`src/rtl/instr_fetch_queue.sv`:
```
// instr_fetch_queue
//   Fetch stage in front of instruction decode. Walks the PC sequentially and
//   issues one instruction-memory read at a time. Returned words are buffered
//   in a DEPTH-entry FIFO, and decode sees the head entry as {instr, pc}.
//   A taken control transfer from decode (jump && jaccept) flushes the FIFO
//   and restarts fetch at the word-aligned jaddr. Any read still in flight
//   when the redirect happens is discarded when it returns.
//
// Ports
//   clk, rst        rising-edge clock; asynchronous active-high reset
//   imem_req/addr   out: one-cycle read strobe and word address
//   imem_valid/rdata in: read return, at least one cycle after its request
//   jump, jaccept   in: decode reports a control transfer / that it is taken
//   jaddr           in: redirect target (bits [1:0] are ignored)
//   id_ready        in: decode consumes the head entry this cycle
//   fetch_valid     out: head entry valid
//   fetch_instr_pc  out: {instr[31:0], pc[31:0]} of the head entry, 0 when empty
//
// Handshakes
//   Decode side: an entry moves when fetch_valid && id_ready in a cycle with
//   no redirect. fetch_instr_pc is held stable while fetch_valid && !id_ready.
//   Memory side: imem_req is a one-cycle strobe with no back-pressure. At most
//   one read is outstanding. A request is made only when a FIFO slot is already
//   reserved for its data, so imem_valid never needs a ready.

module instr_fetch_queue #(
  parameter int unsigned DEPTH    = 4,
  parameter logic [31:0] RESET_PC = 32'h0
) (
  input  logic        clk,
  input  logic        rst,
  output logic        imem_req,
  output logic [31:0] imem_addr,
  input  logic        imem_valid,
  input  logic [31:0] imem_rdata,
  input  logic        jump,
  input  logic        jaccept,
  input  logic [31:0] jaddr,
  input  logic        id_ready,
  output logic        fetch_valid,
  output logic [63:0] fetch_instr_pc
);

  localparam int unsigned PW = $clog2(DEPTH);
  localparam int unsigned CW = PW + 1;
  localparam logic [CW-1:0] DEPTH_C = CW'(DEPTH);

  logic [31:0]   pc_q, pc_d;
  logic [31:0]   req_pc_q, req_pc_d;
  logic          inflight_q, inflight_d;
  logic          drop_q, drop_d;
  logic [PW-1:0] rd_ptr_q, rd_ptr_d;
  logic [PW-1:0] wr_ptr_q, wr_ptr_d;
  logic [CW-1:0] count_q, count_d;
  logic [63:0]   fifo_q [DEPTH];
  logic [63:0]   fifo_d [DEPTH];

  logic          redirect;
  logic          resp;
  logic          resp_kept;
  logic [CW-1:0] fill;
  logic          push;
  logic          pop;

  assign fetch_valid    = (count_q != '0);
  assign fetch_instr_pc = fetch_valid ? fifo_q[rd_ptr_q] : 64'd0;
  assign imem_addr      = pc_q;

  always_comb begin
    redirect  = jump & jaccept;
    resp      = imem_valid & inflight_q;
    resp_kept = resp & ~drop_q;
    // Occupancy once a returning, non-dropped word lands. Requesting only
    // while this is below DEPTH reserves the slot for the new read.
    fill      = count_q + CW'(resp_kept);
    // rst is included so the strobe is low for as long as reset is held,
    // not only once the registers have been cleared.
    imem_req  = ~rst & ~redirect & (~inflight_q | imem_valid) & (fill < DEPTH_C);
    push      = resp_kept & ~redirect;
    pop       = fetch_valid & id_ready & ~redirect;

    pc_d       = pc_q;
    req_pc_d   = req_pc_q;
    inflight_d = inflight_q;
    drop_d     = drop_q;
    rd_ptr_d   = rd_ptr_q;
    wr_ptr_d   = wr_ptr_q;
    count_d    = count_q;
    fifo_d     = fifo_q;

    if (redirect) begin
      pc_d     = {jaddr[31:2], 2'b00};
      count_d  = '0;
      rd_ptr_d = '0;
      wr_ptr_d = '0;
      if (inflight_q) begin
        if (imem_valid) begin
          // The word returns in the redirect cycle itself and is thrown away.
          inflight_d = 1'b0;
          drop_d     = 1'b0;
        end else begin
          // The word is still outstanding. Mark it so it is discarded on return.
          drop_d = 1'b1;
        end
      end
    end else begin
      if (imem_req) begin
        pc_d       = pc_q + 32'd4;
        req_pc_d   = pc_q;
        inflight_d = 1'b1;
      end else if (resp) begin
        inflight_d = 1'b0;
      end
      if (resp) begin
        drop_d = 1'b0;
      end
      if (push) begin
        fifo_d[wr_ptr_q] = {imem_rdata, req_pc_q};
        wr_ptr_d         = wr_ptr_q + PW'(1);
      end
      if (pop) begin
        rd_ptr_d = rd_ptr_q + PW'(1);
      end
      case ({push, pop})
        2'b10:   count_d = count_q + CW'(1);
        2'b01:   count_d = count_q - CW'(1);
        default: count_d = count_q;
      endcase
    end
  end

  always_ff @(posedge clk or posedge rst) begin
    if (rst) begin
      pc_q       <= RESET_PC;
      req_pc_q   <= RESET_PC;
      inflight_q <= 1'b0;
      drop_q     <= 1'b0;
      rd_ptr_q   <= '0;
      wr_ptr_q   <= '0;
      count_q    <= '0;
      for (int i = 0; i < int'(DEPTH); i++) begin
        fifo_q[i] <= '0;
      end
    end else begin
      pc_q       <= pc_d;
      req_pc_q   <= req_pc_d;
      inflight_q <= inflight_d;
      drop_q     <= drop_d;
      rd_ptr_q   <= rd_ptr_d;
      wr_ptr_q   <= wr_ptr_d;
      count_q    <= count_d;
      fifo_q     <= fifo_d;
    end
  end

endmodule

```
`config.mk`:
```
export PLATFORM = asap7
export DESIGN_NAME = instr_fetch_queue
export DESIGN_NICKNAME = d
export VERILOG_FILES = /design/src/rtl/instr_fetch_queue.sv
export SDC_FILE = /design/constraint.sdc
export NUM_CORES = 1
export LEC_CHECK = 0
export ABC_AREA = 1
export BUFFER_PORTS_ARGS = -buffer_cell BUFx2_ASAP7_75t_R
export CORE_ASPECT_RATIO = 1.25
export CORE_UTILIZATION = 40
export CORNER = WC
export CTS_BUF_LIST = BUFx2_ASAP7_75t_R BUFx4_ASAP7_75t_R BUFx8_ASAP7_75t_R
export DETAILED_ROUTE_END_ITERATION = 8
export SYNTH_ARGS = -nofsm -noshare
export SYNTH_HDL_FRONTEND = slang
export SYNTH_SLANG_ARGS = --single-unit
```
`constraint.sdc`:
```
# times in ps, capacitances in fF
create_clock -name clk -period 4500 [get_ports clk]
set_input_delay 900 -clock clk [delete_from_list [all_inputs] [get_ports clk]]
set_output_delay 900 -clock clk [all_outputs]
set_load 1 [all_outputs]
```
==> results.toml, run 1 <==
[grt]
overflow = 0
grt_pass1_wl_um = 8520
grt_max_degree = 91
grt_usage_pct = 9.01
grt_pass1_vias = 15672

[critical_path]
cp-end-kind = "output pin"
crit_type = "in2out"
critical_path.top_delay_family = "buffers and inverters"
crit_slowest_cell = "BUFx2"
path_depth = 8
cp-start-kind = "input port"
crit_chain = "BUFx2 > INVx1 > NOR2x1 > AND3x1 > NAND2x1 > AOI21x1 > BUFx2 > BUFx2"
startpoint = "imem_valid"
path_max_fanout = 16
worstReg2RegStart = "inflight_q"
cpMostUsedCell = "BUFx2"
reg2reg_depth = 7
crit_required_ps = 3600
cp.arrival_ps = 1209
cp-endpoint = "imem_req"
crit_path_max_incr_delay_ps = 88
ff2ff_setup_slack_ps = 3812
r2r_end = "fifo_q[60]"
crit_buf_inv = 4

[layout]
area_delta_synth_final_pct = 12.5
multi_input_area_um2 = 111
drive_gt1_share_pct = 21.8
nFillCells = 3203
nets = 2190
register_area_um2 = 120
num_antenna_cells = 0

[sta]
finalCriticalPeriod_ps = 2109
tightestPinTransition_ps = 288
finalSetupViolCount = 0
maxSlewHeadroom_pct = 10.1
clock_skew_ps = 8.07
hold_viol_final = 0
rsz0062_at_grt = "false"
fin_tns_setup_ps = 0
min_period_over_period_pct = 46.9
finalMaxSlewViolations = 0
max_freq_mhz = 474

[synth]
synthTopCellsByCount = "AO21x1, NOR2x1, DFFASRHQNx1, AO21x2, AOI21x1"
synth_flop_cell = "DFFASRHQNx1"
syn_area_per_cell_um2 = 0.146
synth_cells = 1704
ys_seq_area_share_pct = 48.4
ys_warn_count = 1
syn_area_um2 = 248
ys_types = 30
synth_top_area_share_pct = 48.4
synth.most_common_cell = "AO21x1"
synth_top_area_cell = "DFFASRHQNx1"
synthArstFlopShare_pct = 100
ys_seq_elements = 317
synth_area_leaders = "DFFASRHQNx1, AO21x1, NOR2x1, AO21x2, AOI21x1"

[run_status]
outcome = "finished, final reports clean"

[cts]
clock_latency_ps = 121
cts_resized = 0
cts_buffers = 41
root_buffer = "BUFx8"
cts_tree = "done"
cts_htree_levels = 2
cts_setup_buffers = 0
cts_sinks = 317
clk_path_buf_depth = 3
cts_hold_buf = 0
clk_pin_slew_ps = 21

[routing]
firstDrtPassIters = 4
viasPerCell = 7.08
post-route-drc-count = 0
drt-initial-drc-count = 262
drt_wl_total_um = 5450
ant_nets = 0
routedWlPerCell_um = 2.31
vias = 16663

[hold_path]
hold_path_class = "reg2reg"
holdPathStages = 1

[floorplan]
dieHeight_um = 29.9
die_area_um2 = 725
core-area_um2 = 613
start_util_pct = 40.5
fp.dieW_um = 24.3
ioPinCount = 168
fp-row-count = 102

[pwr]
peakVddDrop_uv = 533
p_leak_nw = 2410
p_total_uw = 361
powerDensity_nw_per_um2 = 1290

[placement]
dp_hpwl_um = 3360
place_congestion = 0.536
io_buffers = 161

[job]
drv_cap = 0
## state kept, by name, summed over array words and instances (netlist names)
| name | flops |
|---|---|
| wr_ptr_q | 2 |
| req_pc_q | 30 |
| fifo_q | 248 |
| imem_addr | 30 |
| rd_ptr_q | 2 |
| count_q | 3 |
| inflight_q | 1 |
| drop_q | 1 |
## cell families (layout without fill, tap and decap cells)
family                 count (synthesis)  count (layout)  share of synthesized area [%]
buffers and inverters                214             340                           6.94
AND/OR/NAND/NOR                      497             497                           18.1
AO/OA/AOI/OAI                        666             666                           26.0
flip-flops                           317             317                           48.4
other                                  2             321                         0.0352
XOR/XNOR                               8               8                          0.517
## metal layers
metal	part of all wire, %	global-route usage [%]	routed length, um	vias to the layer above
M2	40	21.6	2160	9573
M1	-	-	-	6150
M6	0	0	0	0
M7	0	0	0	-
M4	8.5	2.28	464	118
M5	2.0	1.54	108	0
M3	50	18.7	2710	822
## placed cells by master (no fill, tap or decap)
master and instances:
NOR2x1 340, DFFASRHQNx1 317, INVx4 3, INVx2 4
AOI21x1 94, NOR3x1 2, NAND2x1 92, BUFx2 187
BUFx8 52, AND3x1 27, OAI22x1 2, INVx1 76
BUFx3 6, OAI21x1 34, NAND3x1 12, XNOR2x2 1
BUFx6f 2, AND3x4 1, AO21x1 359, TIEHIx1 317
AO21x2 170, BUFx5 8, OR3x1 2, TIELOx1 4
XOR2x2 7, OA21x2 7, NAND2x2 4, OR2x2 8
AND4x1 2, INVx3 2, AND2x2 6, NOR2x2 1
## cell type report
cell class	instances	share of cell area [%]
clock inverter	4	0.0887
tap	204	2.13
timing repair buffer	187	5.09
sequential	317	43.0
clock buffer	68	3.67
inverter	81	1.33
tie	321	5.02
multi-input combinational	1171	39.7
## power breakdown
group          total, mW  switching (mW)  internal [mW]
clock             0.0567          0.0232         0.0333
sequential         0.134          0.0236          0.110
combinational      0.170          0.0814         0.0871
total              0.361           0.128          0.230
## metrics by stage
| step | util (%) | hold WS (ps) | instances | instance area, um2 | worst slack (ps) |
|---|---|---|---|---|---|
| final | 45.6 | 92.9 | 2353 | 280 | 2391 |
| after detailed placement | 43.9 | 93.6 | 2281 | 269 | 2393 |
| after floorplan | - | 87.5 | 2023 | 262 | 830 |
| after global placement | 43.9 | 91.4 | 2281 | 269 | 2389 |
| after CTS | 45.6 | 93.7 | 2353 | 280 | 2391 |
| after global routing | 45.6 | 100 | 2353 | 280 | 2374 |
## how the worst min path moves through the flow
stage,to,from,slack [ps]
floorplan,count_q[1],count_q[1],88
CTS,count_q[1],count_q[1],94
finish,count_q[1],count_q[1],93
detailed placement,count_q[1],count_q[1],94
global placement,count_q[1],count_q[1],91
global route,count_q[1],count_q[1],100
Note: power is estimated with default switching activity, not from simulation.
==> run 2, diff against run 1 <==
--- a/config.mk
+++ b/config.mk
@@ -5,7 +5,7 @@
 export SDC_FILE = /design/constraint.sdc
 export NUM_CORES = 1
 export LEC_CHECK = 0
-export ABC_AREA = 1
+export ABC_AREA = 0
 export BUFFER_PORTS_ARGS = -buffer_cell BUFx2_ASAP7_75t_R
 export CORE_ASPECT_RATIO = 1.25
 export CORE_UTILIZATION = 40
==> constraint.sdc (replaced) <==
# times in ps, capacitances in fF
create_clock -name clk -period 1690 [get_ports clk]
set_input_delay 338 -clock clk [delete_from_list [all_inputs] [get_ports clk]]
set_output_delay 338 -clock clk [all_outputs]
set_load 1 [all_outputs]
==> run 2 against run 1 <==
Against the previous run: worst setup slack worse by 1800 ps; routed wire length down 1.2%; final area shrank 1.1%; total power increased by 140%; first-iteration DRC count increased by 57%; cell count fell by 1.5%; hold slack lost 8.7 ps; utilization increased by 0.64 points; sequential cell count is the same; highest routed layer unchanged.
==> results.toml, run 2 <==
[cts]
clk_pin_slew_ps = 22
cts_tree = "done"
cts_sinks = 317
cts_setup_buffers = 0
cts_buffers = 41
root_buffer = "BUFx8"
cts_resized = 0
clk_path_buf_depth = 3
cts_hold_buf = 0
clock_latency_ps = 120
cts_htree_levels = 2

[critical_path]
crit_path_max_incr_delay_ps = 124
startpoint = "imem_valid"
cp.arrival_ps = 774
cp-endpoint = "imem_req"
worstReg2RegStart = "drop_q"
path_max_fanout = 30
cp-start-kind = "input port"
ff2ff_setup_slack_ps = 962
crit_slowest_cell = "OR2x2"
crit_required_ps = 1352
path_depth = 7
crit_chain = "BUFx2 > INVx1 > OR5x1 > XOR2x2 > OR2x2 > INVx1 > BUFx2"
crit_type = "in2out"
r2r_end = "fifo_q[96]"
cp-end-kind = "output pin"
reg2reg_depth = 7
critical_path.top_delay_family = "simple AND/OR/NAND/NOR gates"
crit_buf_inv = 4

[sta]
finalCriticalPeriod_ps = 1112
tightestPinTransition_ps = 294
min_period_over_period_pct = 65.8
maxSlewHeadroom_pct = 8.04
finalMaxSlewViolations = 0
max_freq_mhz = 899
hold_viol_final = 0
finalSetupViolCount = 0
fin_tns_setup_ps = 0
clock_skew_ps = 7.83
rsz0062_at_grt = "false"

[routing]
drt-initial-drc-count = 412
firstDrtPassIters = 4
post-route-drc-count = 0
drt_wl_total_um = 5380
ant_nets = 0
routedWlPerCell_um = 2.32
viasPerCell = 7.23
vias = 16741

[layout]
drive_gt1_share_pct = 38.2
largest_register_ffs = 248
num_antenna_cells = 0
nets = 2154
regMostFlops = "fifo_q"
register_area_um2 = 120
area_delta_synth_final_pct = 14.5
final_cell_area_um2 = 277
multi_input_area_um2 = 104
nFillCells = 3152
final_cell_mix = "DFFASRHQNx1, TIEHIx1, OA21x2"

[synth]
synthArstFlopShare_pct = 100
synth_compound_area_share_pct = 23.4
synth_xor_area_share_pct = 1.07
synth_top_area_cell = "DFFASRHQNx1"
synth.most_common_cell = "DFFASRHQNx1"
synth_flop_cell = "DFFASRHQNx1"
synth_area_leaders = "DFFASRHQNx1, OA21x2, NAND2x1, OA211x2, BUFx2"
synthTopCellsByCount = "DFFASRHQNx1, OA21x2, NAND2x1, INVx1, BUFx2"
synth_comb_area_leader = "compound AO/OA/AOI/OAI gates"
syn_area_per_cell_um2 = 0.145
ys_types = 32
syn_area_um2 = 242
synthSimpleGateAreaFrac_pct = 18.7
ys_seq_elements = 317
synth_top_area_share_pct = 49.7
ys_warn_count = 1
ys_seq_area_share_pct = 49.7
synth_cells = 1666
synth-adder-area-share_pct = 0

[floorplan]
core-area_um2 = 598
start_util_pct = 40.4
die_area_um2 = 707
fp.dieW_um = 24.0
ioPinCount = 168
fp-row-count = 101
dieHeight_um = 29.5

[pwr]
powerDensity_nw_per_um2 = 3140
p_leak_nw = 2520
p_switching_uw = 278
p_comb_share_pct = 43.1
peakVddDrop_uv = 1430
p_total_uw = 869
p_seq_share_pct = 39.5
power.share.clock_pct = 17.4
internal_power_uw = 588
sw_frac_of_total_pct = 32.1

[grt]
grt_pass1_wl_um = 8330
grt_max_degree = 95
grt_pass1_vias = 15209
overflow = 0
grt_usage_pct = 9.12

[run_status]
outcome = "finished, final reports clean"

[job]
drv_cap = 0

[placement]
dp_hpwl_um = 3260
dpl-instance-area_um2 = 266
place_congestion = 0.525
io_buffers = 161

[hold_path]
hold_path_class = "reg2reg"
-- run 2: cell types whose count changed in the layout (fill, tap and decap cells not counted), moves of 14 or more --
cell	previous run	this run
OA211x2	0	127
AOI21x1	94	62
OR3x1	2	54
AO21x1	359	26
OR4x1	0	14
INVx1	76	166
OAI21x1	34	4
AO21x2	170	0
NOR2x1	340	5
AND2x2	6	69
OA21x2	7	286
OR2x2	8	43
NAND2x1	92	284
-- run 2: cells by family after synthesis --
logic type | count (synthesis)
other | 2
AOI/OAI and AO/OA | 522
and+or+nand+nor | 508
DFF | 317
xor gates and xnor gates | 16
buffers and inverters | 301
-- run 2: worst register-to-register path, stage delays in order (launching register included) --
cell and delay [ps]:
DFFASRHQNx1 94, INVx1 30, OR3x1 61, OR3x1 42
BUFx2 117, OR2x2 135, BUFx5 122, OA21x2 96
-- run 2: power by group through the flow --
stage	clock network [mW]	registers, mW	logic [mW]
final	0.151	0.343	0.374
after global routing	0.160	0.348	0.396
after CTS	0.154	0.344	0.378
after detailed placement	0	0.347	0.376
after global placement	0	0.346	0.373
after floorplan	0	0.341	0.305
-- run 2: final cells by class --
class | count | area share, %
repair buffers | 189 | 5.14
clock buffers | 71 | 3.75
tie cells | 321 | 5.08
well taps | 202 | 2.13
flip-flops and latches | 317 | 43.4
multi-input cells | 1046 | 37.7
inverters | 168 | 2.69
clock inverters | 3 | 0.0738
-- run 2: routing by layer --
layer | track usage, % | wire length, um | vias to the layer above
M7 | 0 | 0 | -
M6 | 0 | 0 | 0
M5 | 1.63 | 116 | 0
M4 | 2.10 | 439 | 135
M3 | 19.0 | 2700 | 877
M2 | 21.8 | 2120 | 9663
M1 | - | - | 6066
-- run 2: worst min-delay path by stage --
stage	from	to	slack, ps	cells past startpoint
2_1_floorplan	fifo_q[66]	fifo_q[66]	82	1
3_3_place_gp	fifo_q[75]	fifo_q[75]	85	1
3_5_place_dp	fifo_q[89]	fifo_q[89]	85	1
4_1_cts	fifo_q[76]	fifo_q[76]	85	1
5_1_grt	fifo_q[68]	fifo_q[68]	87	1
6_report	fifo_q[76]	fifo_q[76]	84	1
-- run 2: per-stage QoR --
stage	worst slack [ps]	hold slack, ps	cells	utilization [%]
finish	578	84.1	2317	46.3
global route	556	86.9	2317	46.3
CTS	573	85.5	2317	46.3
detailed placement	577	85.4	2243	44.5
global placement	574	84.5	2243	44.5
floorplan	592	81.8	1985	-
==> run 3, diff against run 2 <==
==> constraint.sdc (replaced) <==
# times in ps, capacitances in fF
create_clock -name clk -period 1070 [get_ports clk]
set_input_delay 214 -clock clk [delete_from_list [all_inputs] [get_ports clk]]
set_output_delay 214 -clock clk [all_outputs]
set_load 1 [all_outputs]
==> run 3 against run 2 <==
Against the previous run: die area is the same; count of clock-buffer cells in the layout shrank 4; total power grew 59%; routed wire length shrank 1.7%; sequential cell count is the same; first-iteration DRC count grew 3.6%; hold slack gained 0.065 ps; cell count is the same; worst setup slack lost 310 ps.
==> results.toml, run 3 (synthesis results as in run 2) <==
[sta]
hold_viol_final = 0
max_freq_mhz = 1240
maxSlewHeadroom_pct = 11.3
fin_tns_setup_ps = 0
finalCriticalPeriod_ps = 806
finalMaxSlewViolations = 0
finalSetupViolCount = 0
tightestPinTransition_ps = 284
rsz0062_at_grt = "false"
min_period_over_period_pct = 75.3
worst_hold_slack_ps = 84.2
clock_skew_ps = 8.10

[cts]
cts_htree_levels = 2
cts_hold_buf = 0
cts_tree = "done"
cts_buffers = 42
clk_path_buf_depth = 3
cts_setup_buffers = 0
cts_sinks = 317
clock_latency_ps = 121
cts_resized = 0
root_buffer = "BUFx8"
clk_pin_slew_ps = 22

[layout]
nets = 2154
largest_register_ffs = 248
multi_input_area_um2 = 104
stdcell_count = 2317
register_area_um2 = 120
final_cell_mix = "DFFASRHQNx1, TIEHIx1, OA21x2"
area_delta_synth_final_pct = 14.8
num_antenna_cells = 0
nFillCells = 3116
drive_gt1_share_pct = 38.2
regMostFlops = "fifo_q"

[critical_path]
path_max_fanout = 42
ff2ff_setup_slack_ps = 404
worstReg2RegStart = "drop_q"
reg2reg_depth = 8
r2r_end = "fifo_q[22]"
crit_type = "reg2out"
cpMostUsedCell = "BUFx2"
crit_path_max_incr_delay_ps = 117
cp-endpoint = "fetch_instr_pc[15]"
startpoint = "rd_ptr_q[1]"
cp-start-kind = "flop"
crit_required_ps = 856
cp.arrival_ps = 592
cp-end-kind = "output pin"
crit_chain = "INVx2 > BUFx2 > OA211x2 > OA21x2 > BUFx2"
crit_slowest_cell = "BUFx2"

[grt]
grt_pass1_wl_um = 8160
grt_pass1_vias = 14940
grt_max_degree = 87
overflow = 0
grt_usage_pct = 8.92

[hold_path]
hold_path_class = "reg2reg"

[routing]
firstDrtPassIters = 4
viasPerCell = 7.17
ant_nets = 0
drt-initial-drc-count = 427
drt_wl_total_um = 5290
routedWlPerCell_um = 2.28
post-route-drc-count = 0
vias = 16612

[run_status]
outcome = "finished, final reports clean"

[placement]
io_buffers = 161
place_congestion = 0.534
dp_hpwl_um = 3250
placed_cells = 2242

[floorplan]
fp-row-count = 101
start_util_pct = 40.4
fp.dieW_um = 24.0
dieHeight_um = 29.5
ioPinCount = 168
core-area_um2 = 598
die_area_um2 = 707

[pwr]
p_total_mw = 1.38
powerDensity_nw_per_um2 = 4980
p_leak_nw = 2540
peakVddDrop_uv = 2010

[job]
drv_cap = 0
-- run 3: area by class of cell --
class                           instances  area share [%]
Tap cell                              202            2.12
Clock buffer                           67            3.90
Tie cell                              321            5.06
Clock inverter                          8           0.189
Multi-Input combinational cell       1046            37.6
Sequential cell                       317            43.3
Timing Repair Buffer                  188            5.14
Inverter                              168            2.68
-- run 3: metal layers --
metal	global-route usage [%]	vias up	wire length (um)
M1	-	6066	-
M2	21.1	9603	2080
M3	18.4	826	2630
M4	2.25	117	450
M5	1.86	0	136
M6	0	0	0
M7	0	-	0
-- run 3: worst max-delay path, delay by kind of cell, from the launching register on --
kind	cells	cell delay (ps)
compound gates	2	93
buf+inv	3	262
flops	1	99
-- run 3: worst min path at each step --
| stage | start | endpoint | slack (ps) | cells after the start |
|---|---|---|---|---|
| after global placement | fifo_q[75] | fifo_q[75] | 85 | 1 |
| after global routing | fifo_q[69] | fifo_q[69] | 87 | 1 |
| after CTS | fifo_q[84] | fifo_q[84] | 85 | 1 |
| final | fifo_q[77] | fifo_q[77] | 84 | 1 |
| after floorplan | fifo_q[66] | fifo_q[66] | 82 | 1 |
| after detailed placement | fifo_q[81] | fifo_q[81] | 85 | 1 |
-- run 3: power breakdown --
group | switching [mW] | leakage (nW) | internal (mW)
Combinational | 0.257 | 1510 | 0.330
Sequential | 0.0825 | 822 | 0.458
Clock | 0.100 | 207 | 0.151
Total | 0.440 | 2540 | 0.938
-- run 3: per-stage QoR --
step	instance area [um2]	setup slack, ps	util (%)
after floorplan	256	95.9	-
after detailed placement	266	242	44.5
after global placement	266	250	44.5
final	277	264	46.4
after CTS	277	258	46.4
after global routing	277	229	46.4
